==> config.mk <==
export PLATFORM = ihp-sg13g2
export DESIGN_NAME = seg_to_hex
export DESIGN_NICKNAME = d
export VERILOG_FILES = /design/src/rtl/seg_to_hex.sv
export SDC_FILE = /design/constraint.sdc
export NUM_CORES = 1
export LEC_CHECK = 0
export ABC_CLOCK_PERIOD_IN_PS = 1430
export CAP_MARGIN = 30
export CORE_MARGIN = 35
export CORE_UTILIZATION = 49
export DETAILED_ROUTE_END_ITERATION = 8
export DONT_BUFFER_PORTS = 1
export GPL_TIMING_DRIVEN = 0
export PLACE_DENSITY = 0.7
export SLEW_MARGIN = 25
export SYNTH_ARGS = -nofsm -noshare
export SYNTH_HDL_FRONTEND = slang
export SYNTH_SLANG_ARGS = --single-unit
==> constraint.sdc <==
create_clock -name clk -period 1.43 [get_ports clk]
set_input_delay 0.143 -clock clk [delete_from_list [all_inputs] [get_ports clk]]
set_output_delay 0.143 -clock clk [all_outputs]
set_load 0.01 [all_outputs]
==> src/rtl/seg_to_hex.sv <==
// seg_to_hex: recovers bytes from a multiplexed two-digit 7-segment bus.
// The bus is synchronized, filtered for a settled symbol (a run of identical
// samples), decoded to a nibble and paired low-then-high into a byte.
module seg_to_hex #(
  parameter int STABLE_CYCLES = 4
) (
  input  logic       clk,
  input  logic       rst_n,
  input  logic [7:0] seg,
  output logic [7:0] hex,
  output logic       hex_valid,
  output logic       err
);

  localparam logic [7:0] STABLE_N = 8'(STABLE_CYCLES);

  typedef enum logic {
    WAIT_LO = 1'b0,
    WAIT_HI = 1'b1
  } state_t;

  // Returns {valid, nibble}; any pattern outside the hex glyph set is invalid.
  function automatic logic [4:0] decode_seg(input logic [6:0] pat);
    logic [4:0] r;
    case (pat)
      7'h3F:   r = 5'h10;
      7'h06:   r = 5'h11;
      7'h5B:   r = 5'h12;
      7'h4F:   r = 5'h13;
      7'h66:   r = 5'h14;
      7'h6D:   r = 5'h15;
      7'h7D:   r = 5'h16;
      7'h07:   r = 5'h17;
      7'h7F:   r = 5'h18;
      7'h6F:   r = 5'h19;
      7'h77:   r = 5'h1A;
      7'h7C:   r = 5'h1B;
      7'h39:   r = 5'h1C;
      7'h5E:   r = 5'h1D;
      7'h79:   r = 5'h1E;
      7'h71:   r = 5'h1F;
      default: r = 5'h00;
    endcase
    return r;
  endfunction

  // Run length saturates so a long-held symbol never wraps into a new strobe.
  function automatic logic [7:0] sat_inc(input logic [7:0] v);
    return (v == 8'hFF) ? v : v + 8'd1;
  endfunction

  // Synchronizer and sample-fill tracking. smp*_q mark whether the matching
  // sync stage holds a real sample of seg rather than the reset value, so the
  // reset contents of sync2 never count toward a run.
  logic [7:0] sync1_q, sync1_d;
  logic [7:0] sync2_q, sync2_d;
  logic       smp1_q, smp1_d;
  logic       smp2_q, smp2_d;

  // Settle detection
  logic [7:0] run_q, run_d;
  logic       done_q, done_d;
  logic       settle;

  // Decode and reassembly
  logic [4:0] dec;
  logic       dec_ok;
  logic [3:0] dec_nib;
  logic       sel;
  state_t     state_q, state_d;
  logic [3:0] low_q, low_d;
  logic [7:0] hex_q, hex_d;
  logic       hex_valid_q, hex_valid_d;
  logic       err_q, err_d;

  // Stage 1/2: two-flop synchronizer next values.
  always_comb begin
    sync1_d = seg;
    sync2_d = sync1_q;
    smp1_d  = 1'b1;
    smp2_d  = smp1_q;
  end

  // Run counter: reload to 1 when sync2 takes a new value, else count up.
  // The strobe fires while the run equals STABLE_CYCLES and has not fired yet.
  always_comb begin
    settle = (run_q == STABLE_N) && !done_q;
    run_d  = run_q;
    done_d = done_q;
    if (smp1_q) begin
      if (!smp2_q || (sync1_q != sync2_q)) begin
        run_d  = 8'd1;
        done_d = 1'b0;
      end else begin
        run_d = sat_inc(run_q);
        if (settle) begin
          done_d = 1'b1;
        end
      end
    end
  end

  // Decode the settled symbol sitting in sync2.
  always_comb begin
    dec     = decode_seg(sync2_q[6:0]);
    dec_ok  = dec[4];
    dec_nib = dec[3:0];
    sel     = sync2_q[7];
  end

  // Pairing FSM: low digit first, then high digit completes the byte.
  // An undecodable symbol aborts the frame without touching hex.
  always_comb begin
    state_d     = state_q;
    low_d       = low_q;
    hex_d       = hex_q;
    hex_valid_d = 1'b0;
    err_d       = 1'b0;
    if (settle) begin
      if (!dec_ok) begin
        err_d   = 1'b1;
        low_d   = 4'h0;
        state_d = WAIT_LO;
      end else begin
        case (state_q)
          WAIT_LO: begin
            if (!sel) begin
              low_d   = dec_nib;
              state_d = WAIT_HI;
            end
          end
          WAIT_HI: begin
            if (sel) begin
              hex_d       = {dec_nib, low_q};
              hex_valid_d = 1'b1;
              state_d     = WAIT_LO;
            end else begin
              low_d = dec_nib;
            end
          end
          default: state_d = WAIT_LO;
        endcase
      end
    end
  end

  // All state registers; reset clears everything, including any partial frame.
  always_ff @(posedge clk or negedge rst_n) begin
    if (!rst_n) begin
      sync1_q     <= 8'h00;
      sync2_q     <= 8'h00;
      smp1_q      <= 1'b0;
      smp2_q      <= 1'b0;
      run_q       <= 8'd0;
      done_q      <= 1'b0;
      state_q     <= WAIT_LO;
      low_q       <= 4'h0;
      hex_q       <= 8'h00;
      hex_valid_q <= 1'b0;
      err_q       <= 1'b0;
    end else begin
      sync1_q     <= sync1_d;
      sync2_q     <= sync2_d;
      smp1_q      <= smp1_d;
      smp2_q      <= smp2_d;
      run_q       <= run_d;
      done_q      <= done_d;
      state_q     <= state_d;
      low_q       <= low_d;
      hex_q       <= hex_d;
      hex_valid_q <= hex_valid_d;
      err_q       <= err_d;
    end
  end

  assign hex       = hex_q;
  assign hex_valid = hex_valid_q;
  assign err       = err_q;

endmodule

==> metrics.csv, run 1 <==
stage;metric;value;unit
floorplan;die area;24100;um2
finish;commonest non-fill, non-tap cell in the layout;dfrbpq_1;
logic_synthesis;post-synthesis xor/xnor area fraction;4.90;%
logic_synthesis;simple-gate share of the synthesized area;18.1;%
route;DR vias;1415;
logic_synthesis;main combinational cell family by area after synthesis;simple AND/OR/NAND/NOR gates;
finish;Nets;233;
logic_synthesis;Compound-Gate Fraction of Synth Area;8.21;%
critical_path;critical setup path kind;reg -> reg;
critical_path;R2R Path Start;sync2_q[3];
global_route;vias in the first global route;1442;
global_route;initial antenna violation count;0;
timing;Pins Over Slew Limit;0;
global_route;total track usage;3.29;%
power;Max IR drop VDD;7.76;mV
timing;max-fanout violation count;0;
flow_run;Max Cap Violations;0;
logic_synthesis;mux cell area share after synthesis;6.63;%
timing;setup repair after global routing missed its margin;yes;
global_route;first-pass GRT wire length;9010;um
route;DRT Pass-1 Iters;4;
route;DR WL/cell;26.8;um
critical_path;WP data required;1.54;ns
critical_path;Startpoint Class;register;
critical_path;CP max FO;7;
timing;Worst-Margin Slew;0.265;ns
route;DR iter-0 viols;105;
timing;Slew Limit Headroom;89.4;%
logic_synthesis;Mapped Nets;193;
logic_synthesis;Yosys Warn Count;1;
floorplan;height of the die;155;um
power;Lkg Pwr;191;nW
cts;Clock Path Buffers;2;
floorplan;Die W;155;um
floorplan;FP Rows;21;
floorplan;Ports;20;
cts;Num CTS Buffers;9;
power;total chip power;0.00222;W
floorplan;core box area;6740;um2
floorplan;Tapcells;0;
route;final WL;6070;um
logic_synthesis;synthesis-stage register bit count;42;
placement;Final GP Congestion;0.491;
critical_path;WP depth;8;
critical_path;Crit path top cell by count;mux2_1;
logic_synthesis;Synth Cell Area;3560;um2
critical_path;reg2reg path depth;8;
placement;Cell Count Post-Placement;187;
global_route;gr ovfl total;0;
cts;CTS tree;built;
timing;number of hold violations in the final report;0;
global_route;pin count of the biggest net entering global routing;43;
critical_path;Worst EP arrival;1.50;ns
placement;DP HPWL;3970;um
floorplan;initial cell density of the core;52.7;%
logic_synthesis;post-synth cell types;31;
cts;clk sinks;42;
cts;CTS clk-pin slew, worst paths;0.05;ns
critical_path;CP max-delay cell;dfrbpq_2;
cts;CTS root buf;buf_4;
finish;highest-count cells in the layout ignoring fill and taps;dfrbpq_1 (38), buf_1 (18), inv_1 (15);
critical_path;worst path buffer plus inverter count;2;
cts;Clk Latency, worst-skew pair;0.22;ns
timing;Min Hold Slack;0.0193;ns
timing;Tmin final;1.39;ns
route;post-route ant nets;0;
finish;diode count;0;
finish;post-route insts no fill;227;
logic_synthesis;average cell area after synthesis;19.4;um2
route;Vias/cell;6.23;
outcome;status;finished clean;
route;drt drc;0;
min_path;Hold Crit Class;in -> async;
critical_path;CP Capture Type;register;
critical_path;Slowest Stage Delay on Critical Path;0.22;ns
timing;Final Skew;0.00519;ns
placement;input/output buffers;0;
power;pwr/cell area;538;nW/um2
logic_synthesis;post-synthesis sequential area ratio;57.9;%
critical_path;crit-path cells;buf_16, nor2b_2, mux2_1, a221oi_1, nand3_1, o21ai_1, buf_2, mux2_1;
critical_path;crit path launch;sync2_q[3];
logic_synthesis;Mapped Cells;183;
finish;ratio of cells with drive above 1 in the final layout;15.9;%
timing;fin crit share;97.1;%
critical_path;top cell family by delay on the critical path;compound AO/OA/AOI/OAI gates;
timing;final setup fails;0;
finish;P&R area growth vs syn;16.2;%
cts;Max H-tree Level;3;
timing;fmax;720;MHz
## stage by stage
step	setup WS (ns)	TNS [ns]	instance area (um2)	utilization (%)
after detailed placement	-0.205	-2.05	3590	53.2
after global placement	-0.0273	-0.268	3560	52.7
after CTS	0.00950	0	4000	59.3
after global routing	-0.0561	-0.179	4130	61.3
final	0.0421	0	4130	61.3
after floorplan	0.143	0	3560	-
## power by group
| group | total [W] | internal (W) | switching (W) |
|---|---|---|---|
| clock network | 0.000502 | 0.000244 | 0.000258 |
| logic | 0.000110 | 0.0000587 | 0.0000515 |
| registers | 0.00161 | 0.00160 | 0.0000154 |
| total | 0.00222 | 0.00190 | 0.000325 |
## cells in the mapped netlist
library cell  number  area (um2)
dfrbpq_1          42        2060
a21oi_1           14         127
mux2_1            13         236
nand2_1           12        87.1
nor2_1            12        87.1
inv_1             10        54.4
nand3_1           10        90.7
o21ai_1            9        81.6
xor2_1             9         131
and2_1             6        54.4
nor2b_1            6        54.4
a22oi_1            5        54.2
nand2b_1           4        36.3
and4_1             3        43.5
buf_4              3        43.5
nor3_1             3        27.2
nor4_1             3        32.7
xnor2_1            3        43.5
and3_1             2        25.4
nor4_2             2        43.5
or3_1              2        25.4
a21oi_2            1        14.5
a221oi_1           1        14.5
buf_1              1        7.26
buf_2              1        9.07
buf_8              1        23.6
inv_2              1        7.26
nand4_1            1        10.9
nor3_2             1        16.3
or2_1              1        9.07
tiehi              1        7.26
## metal layers
layer	part of all wire, %	track usage [%]	up-vias	routed length (um)
Metal1	-	-	745	-
Metal2	54	8.06	632	3300
Metal3	41	5.24	38	2500
Metal4	4.5	0.146	0	272
Metal5	0	0	-	0
## logic make-up (layout without fill, tap and decap cells)
| group | after synthesis | after routing |
|---|---|---|
| muxes | 13 | 13 |
| buffers and inverters | 17 | 61 |
| other | 1 | 1 |
| AOI/OAI and AO/OA | 30 | 30 |
| DFF | 42 | 42 |
| xor gates and xnor gates | 12 | 12 |
| and+or+nand+nor | 68 | 68 |
## state kept, by name, indices dropped and copies added, names as in the netlist
| register | flops |
|---|---|
| state_q | 1 |
| smp1_q | 1 |
| low_q | 4 |
| sync1_q | 8 |
| hex_valid | 1 |
| sync2_q | 8 |
| run_q | 8 |
| smp2_q | 1 |
| err | 1 |
| done_q | 1 |
| hex | 8 |
## what timing repair did
| action | CTS | global route |
|---|---|---|
| hold buffers | 8 | 0 |
| gates cloned | 0 | 0 |
| endpoints found under the hold margin | 8 | 0 |
| resized for setup | 5 | 17 |
| setup endpoints to repair | 11 | 17 |
| setup buffers | 12 | 9 |
| pin swaps | 3 | 4 |
## cell type report
type	instances	area, um2
inverter	11	63.5
tie	1	7.26
multi-input combinational	123	1390
clock buffer	9	131
sequential	42	2060
timing repair buffer	32	403
buffer	3	38.1
fill	328	2610
clock inverter	6	32.7
## final timing paths
| check | to | slack (ns) |
|---|---|---|
| min in group clk | sync2_q[3] | 0.21 |
| max | low_q[3] | 0.04 |
| max reg2reg | low_q[3] | 0.04 |
| max in group asynchronous | sync2_q[5] | 1.38 |
| min | run_q[4] | 0.02 |
| min reg2reg | sync2_q[3] | 0.21 |
No activity file was read; power rests on OpenSTA's default activity.
==> inputs of run 2 (changes only) <==
ABC_AREA = 1   (was default)
CORE_UTILIZATION = 25   (was 49)
PLACE_DENSITY = 0.42   (was 0.7)
==> run 2 against run 1 <==
  * Critical path depth rose by 3
  * Die area is 55% higher
  * Clock skew barely moved
  * First-iteration DRC count shrank 61%
  * Global-route usage fell by 0.92 points
  * Register-to-register slack improved by 0.08 ns
  * Non-clock buffer count shrank 9
  * Area after synthesis up 6.3%
  * Critical path type unchanged
==> metrics.csv, run 2 <==
stage;metric;value;unit
route;drt drc;0;
critical_path;crit path launch;sync2_q[6];
finish;highest-count cells in the layout ignoring fill and taps;nand2_1 (49), inv_1 (34), dfrbpq_1 (34);
route;post-route ant nets;0;
logic_synthesis;top cells by instance count after synthesis;nand2_1 (49), dfrbpq_1 (42), inv_1 (28), nor2_1 (28), nand3_1 (21);
finish;Filler cells;998;
logic_synthesis;Synth Cell Area;3780;um2
global_route;gr ovfl total;0;
timing;Pins Over Slew Limit;0;
critical_path;reg2reg path depth;11;
critical_path;CP max FO;8;
finish;ratio of cells with drive above 1 in the final layout;18.4;%
power;Lkg Pwr;645;nW
route;DRT Pass-1 Iters;4;
global_route;total track usage;2.37;%
critical_path;reg2reg end;hex[6];
logic_synthesis;main combinational cell family by area after synthesis;simple AND/OR/NAND/NOR gates;
flow_run;Max Cap Violations;0;
logic_synthesis;Yosys Warn Count;1;
critical_path;Crit path top cell by count;nand2_2;
cts;CTS clk-pin slew, worst paths;0.05;ns
logic_synthesis;most common cell in the netlist;nand2_1;
critical_path;crit-path cells;nand2_2, nor2_2, nand2_1, nand3_1, nor3_2, nand2_2, nand2_2, buf_4, buf_2, nand2_1, o21ai_1;
critical_path;Slowest Stage Delay on Critical Path;0.23;ns
timing;Slew Limit Headroom;90.5;%
cts;Max H-tree Level;3;
route;DR vias;1544;
floorplan;die area;37200;um2
timing;setup repair after global routing missed its margin;no;
logic_synthesis;post-synth top area share;54.4;%
logic_synthesis;post-synthesis xor/xnor area fraction;3.07;%
timing;number of hold violations in the final report;0;
logic_synthesis;Area contributors post-synth;dfrbpq_1 (54%), nand2_1 (9.4%), nor2_1 (5.4%);
cts;clk sinks;42;
logic_synthesis;average cell area after synthesis;15.5;um2
finish;FF/Latch Area;2070;um2
timing;fin crit share;91.2;%
cts;CTS tree;built;
critical_path;CP Capture Type;register;
finish;area of the multi-input gates;1500;um2
finish;commonest non-fill, non-tap cell in the layout;nand2_1;
critical_path;WP data required;1.53;ns
floorplan;Die W;193;um
cts;CTS root buf;buf_4;
floorplan;height of the die;193;um
outcome;status;finished clean;
critical_path;R2R Path Start;sync2_q[6];
route;DR WL Metal4;71;um
critical_path;WP depth;11;
finish;Nets;289;
power;total chip power;0.00223;W
timing;fmax;767;MHz
placement;Final GP Congestion;0.479;
placement;DP HPWL;4650;um
critical_path;critical setup path kind;reg -> reg;
timing;Worst-Margin Slew;0.239;ns
cts;Clk Latency, worst-skew pair;0.23;ns
route;WL Metal2;3180;um
timing;final setup TNS;0;ns
timing;setup ws final;0.126;ns
power;Max IR drop VDD;9.16;mV
critical_path;CP max-delay cell;dfrbpq_2;
logic_synthesis;Mapped Nets;254;
logic_synthesis;mux cell area share after synthesis;0;%
global_route;pin count of the biggest net entering global routing;43;
finish;P&R area growth vs syn;11.9;%
timing;max-fanout violation count;0;
global_route;initial antenna violation count;0;
route;DR iter-0 viols;41;
critical_path;R2R setup slack;0.13;ns
floorplan;initial cell density of the core;26.2;%
global_route;first-pass GRT wire length;9760;um
route;DR WL/cell;22.1;um
placement;worst slack, placed;-0.0349;ns
route;Metal3 wire len;3000;um
logic_synthesis;simple-gate share of the synthesized area;30.7;%
finish;diode count;0;
route;final WL;6250;um
floorplan;FP Rows;31;
timing;Min Hold Slack;0.0156;ns
placement;input/output buffers;0;
route;Vias/cell;5.46;
timing;final setup fails;0;
cts;Num CTS Buffers;9;
floorplan;Ports;20;
logic_synthesis;Compound-Gate Fraction of Synth Area;5.66;%
timing;Final Skew;0.00562;ns
floorplan;core box area;14400;um2
critical_path;top cell family by delay on the critical path;simple AND/OR/NAND/NOR gates;
logic_synthesis;Synth area leader;dfrbpq_1;
critical_path;Worst EP arrival;1.41;ns
floorplan;Tapcells;0;
critical_path;Startpoint Class;register;
min_path;Hold Crit Class;in -> async;
critical_path;worst path buffer plus inverter count;2;
power;pwr/cell area;526;nW/um2
global_route;vias in the first global route;1600;
critical_path;Critical Path End;hex[6];
logic_synthesis;post-synthesis sequential area ratio;54.4;%
logic_synthesis;Mapped Cells;244;
logic_synthesis;synthesis-stage register bit count;42;
logic_synthesis;top_reg_cell synth;dfrbpq_1;
timing;Tmin final;1.30;ns
logic_synthesis;post-synth cell types;24;
cts;Clock Path Buffers;2;
[run 2: cell types whose count changed after synthesis, moves of 6 or more]
cell	before	now
and2_1	6	0
nand2_1	12	49
xor2_1	9	1
a21oi_1	14	3
inv_1	10	28
nor2_1	12	28
nand3_1	10	21
o21ai_1	9	19
nand2_2	0	15
mux2_1	13	0
[run 2: cell families after synthesis]
family	Yosys count
DFF	42
xor gates and xnor gates	8
other	1
AOI/OAI and AO/OA	23
and+or+nand+nor	135
buffers and inverters	35
[run 2: worst min-delay path by stage]
stage | endpoint | startpoint
final | hex[3] | rst_n
after detailed placement | sync1_q[4] | seg[4]
after floorplan | sync1_q[0] | seg[0]
after global routing | hex[3] | rst_n
after global placement | sync1_q[4] | seg[4]
after CTS | hex[3] | rst_n
[run 2: worst reg2reg max path, stage delays in order, from the launching register on]
cell and delay (ns):
dfrbpq_2 0.23, nand2_2 0.06, nor2_2 0.06, nand2_1 0.07, nand3_1 0.13, nor3_2 0.16, nand2_2 0.08, nand2_2 0.07
buf_4 0.10, buf_2 0.13, nand2_1 0.07, o21ai_1 0.04
[run 2: power by group]
part	total (W)	internal, W	switching [W]
registers	0.00162	0.00160	0.0000203
clock network	0.000523	0.000244	0.000279
logic	0.0000836	0.0000398	0.0000437
total	0.00223	0.00188	0.000343
[run 2: final cells by class]
class	count	share of cell area [%]
flip-flops and latches	42	49.0
multi-input cells	166	35.6
repair buffers	24	6.09
inverters	33	4.63
clock buffers	9	3.09
clock inverters	6	0.772
plain buffers	2	0.686
tie cells	1	0.172
[run 2: metal layers]
metal   share of wire [%]  GRT usage (%)  up-vias
Metal5                  0              0        -
Metal4                1.1              0        0
Metal3                 48           4.20       12
Metal2                 51           5.38      654
Metal1                  -              -      878
[run 2: through the flow]
| step | instances | instance area (um2) | util, % |
|---|---|---|---|
| after floorplan | 244 | 3780 | - |
| after detailed placement | 246 | 3790 | 26.3 |
| after global routing | 283 | 4230 | 29.4 |
| after global placement | 244 | 3780 | 26.2 |
| after CTS | 269 | 4090 | 28.4 |
| final | 283 | 4230 | 29.4 |
[run 2: timing repair]
item	4_1_cts	5_1_grt
endpoints found under the setup margin	5	14
hold buffers	8	0
endpoints found under the hold margin	8	0
gates cloned	0	0
setup buffers	0	14
pin swaps	0	7
gates resized for setup	1	11
==> inputs of run 3 (changes only) <==
ABC_AREA = default   (was 1)
CORE_ASPECT_RATIO = 2   (was default)
HOLD_SLACK_MARGIN = 0.08   (was default)
==> run 3 against run 2 <==
  * Sequential power barely moved
  * Critical path depth fell by 1
  * Routed wire length rose by 2.7%
  * Clock-buffer cell count did not move
  * Clock power rose by 53%
  * Highest routed layer unchanged
==> metrics.csv, run 3 (synthesis results as in run 1) <==
stage;metric;value;unit
timing;Tmin final;1.38;ns
route;DR vias;1414;
critical_path;R2R setup slack;0.05;ns
floorplan;initial cell density of the core;26.0;%
route;final WL;6420;um
floorplan;die area;36800;um2
floorplan;height of the die;239;um
route;DR iter-0 viols;38;
timing;final setup fails;0;
flow_run;Max Cap Violations;0;
timing;Worst-Margin Slew;0.251;ns
timing;number of hold violations in the final report;0;
finish;P&R area growth vs syn;20.4;%
critical_path;Slowest Stage Delay on Critical Path;0.18;ns
timing;setup repair after global routing missed its margin;yes;
cts;Clk Latency, worst-skew pair;0.17;ns
critical_path;crit-path cells;buf_8, buf_16, nor2b_2, mux2_1, a221oi_1, buf_2, nand3_1, o21ai_1, buf_2, mux2_1;
placement;DP HPWL;4400;um
cts;CTS root buf;buf_8;
outcome;status;finished clean;
critical_path;worst path buffer plus inverter count;4;
floorplan;Die W;154;um
timing;max-fanout violation count;0;
critical_path;top cell family by delay on the critical path;buffers and inverters;
cts;Clock Path Buffers;2;
route;WL Metal2;3650;um
critical_path;crit path launch;sync2_q[3];
cts;Max H-tree Level;3;
critical_path;CP Capture Type;register;
power;Lkg Pwr;608;nW
finish;diode count;0;
route;Metal3 wire len;2590;um
critical_path;Startpoint Class;register;
critical_path;Worst EP arrival;1.44;ns
placement;Final GP Congestion;0.479;
timing;fmax;723;MHz
route;Vias/cell;6.12;
cts;clk sinks;42;
critical_path;CP max FO;7;
timing;Final Skew;0.00306;ns
finish;Nets;237;
floorplan;Ports;20;
finish;ratio of cells with drive above 1 in the final layout;16.9;%
cts;CTS clk-pin slew, worst paths;0.03;ns
cts;CTS tree;built;
global_route;total track usage;2.46;%
critical_path;WP data required;1.49;ns
critical_path;CP max-delay cell;dfrbpq_2;
timing;Slew Limit Headroom;90.0;%
route;drt drc;0;
global_route;gr ovfl total;0;
route;DR WL/cell;27.8;um
critical_path;Critical Path End;low_q[3];
global_route;pin count of the biggest net entering global routing;43;
floorplan;FP Rows;43;
route;post-route ant nets;0;
placement;input/output buffers;0;
min_path;Hold Crit Class;in -> async;
global_route;vias in the first global route;1485;
critical_path;WP depth;10;
power;Max IR drop VDD;4.46;mV
finish;commonest non-fill, non-tap cell in the layout;dfrbpq_1;
power;pwr/cell area;591;nW/um2
global_route;initial antenna violation count;0;
critical_path;reg2reg end;low_q[3];
route;DR WL Metal4;181;um
floorplan;core box area;13700;um2
cts;Num CTS Buffers;9;
critical_path;R2R Path Start;sync2_q[3];
finish;highest-count cells in the layout ignoring fill and taps;dfrbpq_1 (39), buf_1 (19), inv_1 (15);
floorplan;Tapcells;0;
power;total chip power;0.00253;W
critical_path;critical setup path kind;reg -> reg;
route;DRT Pass-1 Iters;4;
timing;fin crit share;96.7;%
route;highest metal used;Metal4;
timing;Pins Over Slew Limit;0;
global_route;first-pass GRT wire length;9880;um
critical_path;reg2reg path depth;10;
timing;Min Hold Slack;0.0745;ns
## run 3: cell count changes in the layout (fill, tap and decap cells not counted), sizes merged, moves of 12 or more
cell / previous run / this run
nand2: 64 / 12
inv: 39 / 17
nor2: 33 / 12
mux2: 0 / 13
a21oi: 3 / 15
buf: 27 / 39
## run 3: area by class of cell
class,count,area (um2)
multi-input combinational,123,1400
inverter,11,63.5
tie,1,7.26
timing repair buffer,35,441
fill,899,9370
buffer,4,67.1
sequential,42,2060
clock inverter,6,32.7
clock buffer,9,212
## run 3: power by group
group	switching [W]	internal (W)
logic	0.0000518	0.0000648
clock network	0.000326	0.000475
registers	0.0000147	0.00160
total	0.000392	0.00214
## run 3: repair_timing
item / CTS / global route
endpoints found under the setup margin: 18 / 18
hold buffers: 8 / 1
endpoints found under the hold margin: 8 / 4
pin swaps: 4 / 6
setup buffers: 11 / 12
resized for setup: 9 / 17
## run 3: worst min-delay path by stage
stage	slack, ns	startpoint	end	depth (start not counted)
6_report	0.07	rst_n	run_q[6]	0
5_1_grt	0.09	rst_n	run_q[6]	0
4_1_cts	0.1	rst_n	run_q[4]	0
3_5_place_dp	0.18	seg[7]	sync1_q[7]	0
3_3_place_gp	0.18	seg[7]	sync1_q[7]	0
2_1_floorplan	0.18	seg[0]	sync1_q[0]	0
## run 3: layer usage
metal   up-vias  GRT usage (%)
Metal4        0              0
Metal2      627           6.64
Metal3       31           3.53
Metal1      756              -
Metal5        -              0
## run 3: stage by stage
stage	setup WS, ns	util, %	cell area, um2	cells	TNS [ns]
floorplan	0.143	-	3560	183	0
global placement	-0.129	26.0	3560	183	-1.29
detailed placement	-0.261	26.3	3590	187	-2.93
CTS	0.00537	30.0	4100	221	0
global route	-0.0487	31.4	4280	231	-0.138
finish	0.0477	31.4	4280	231	0
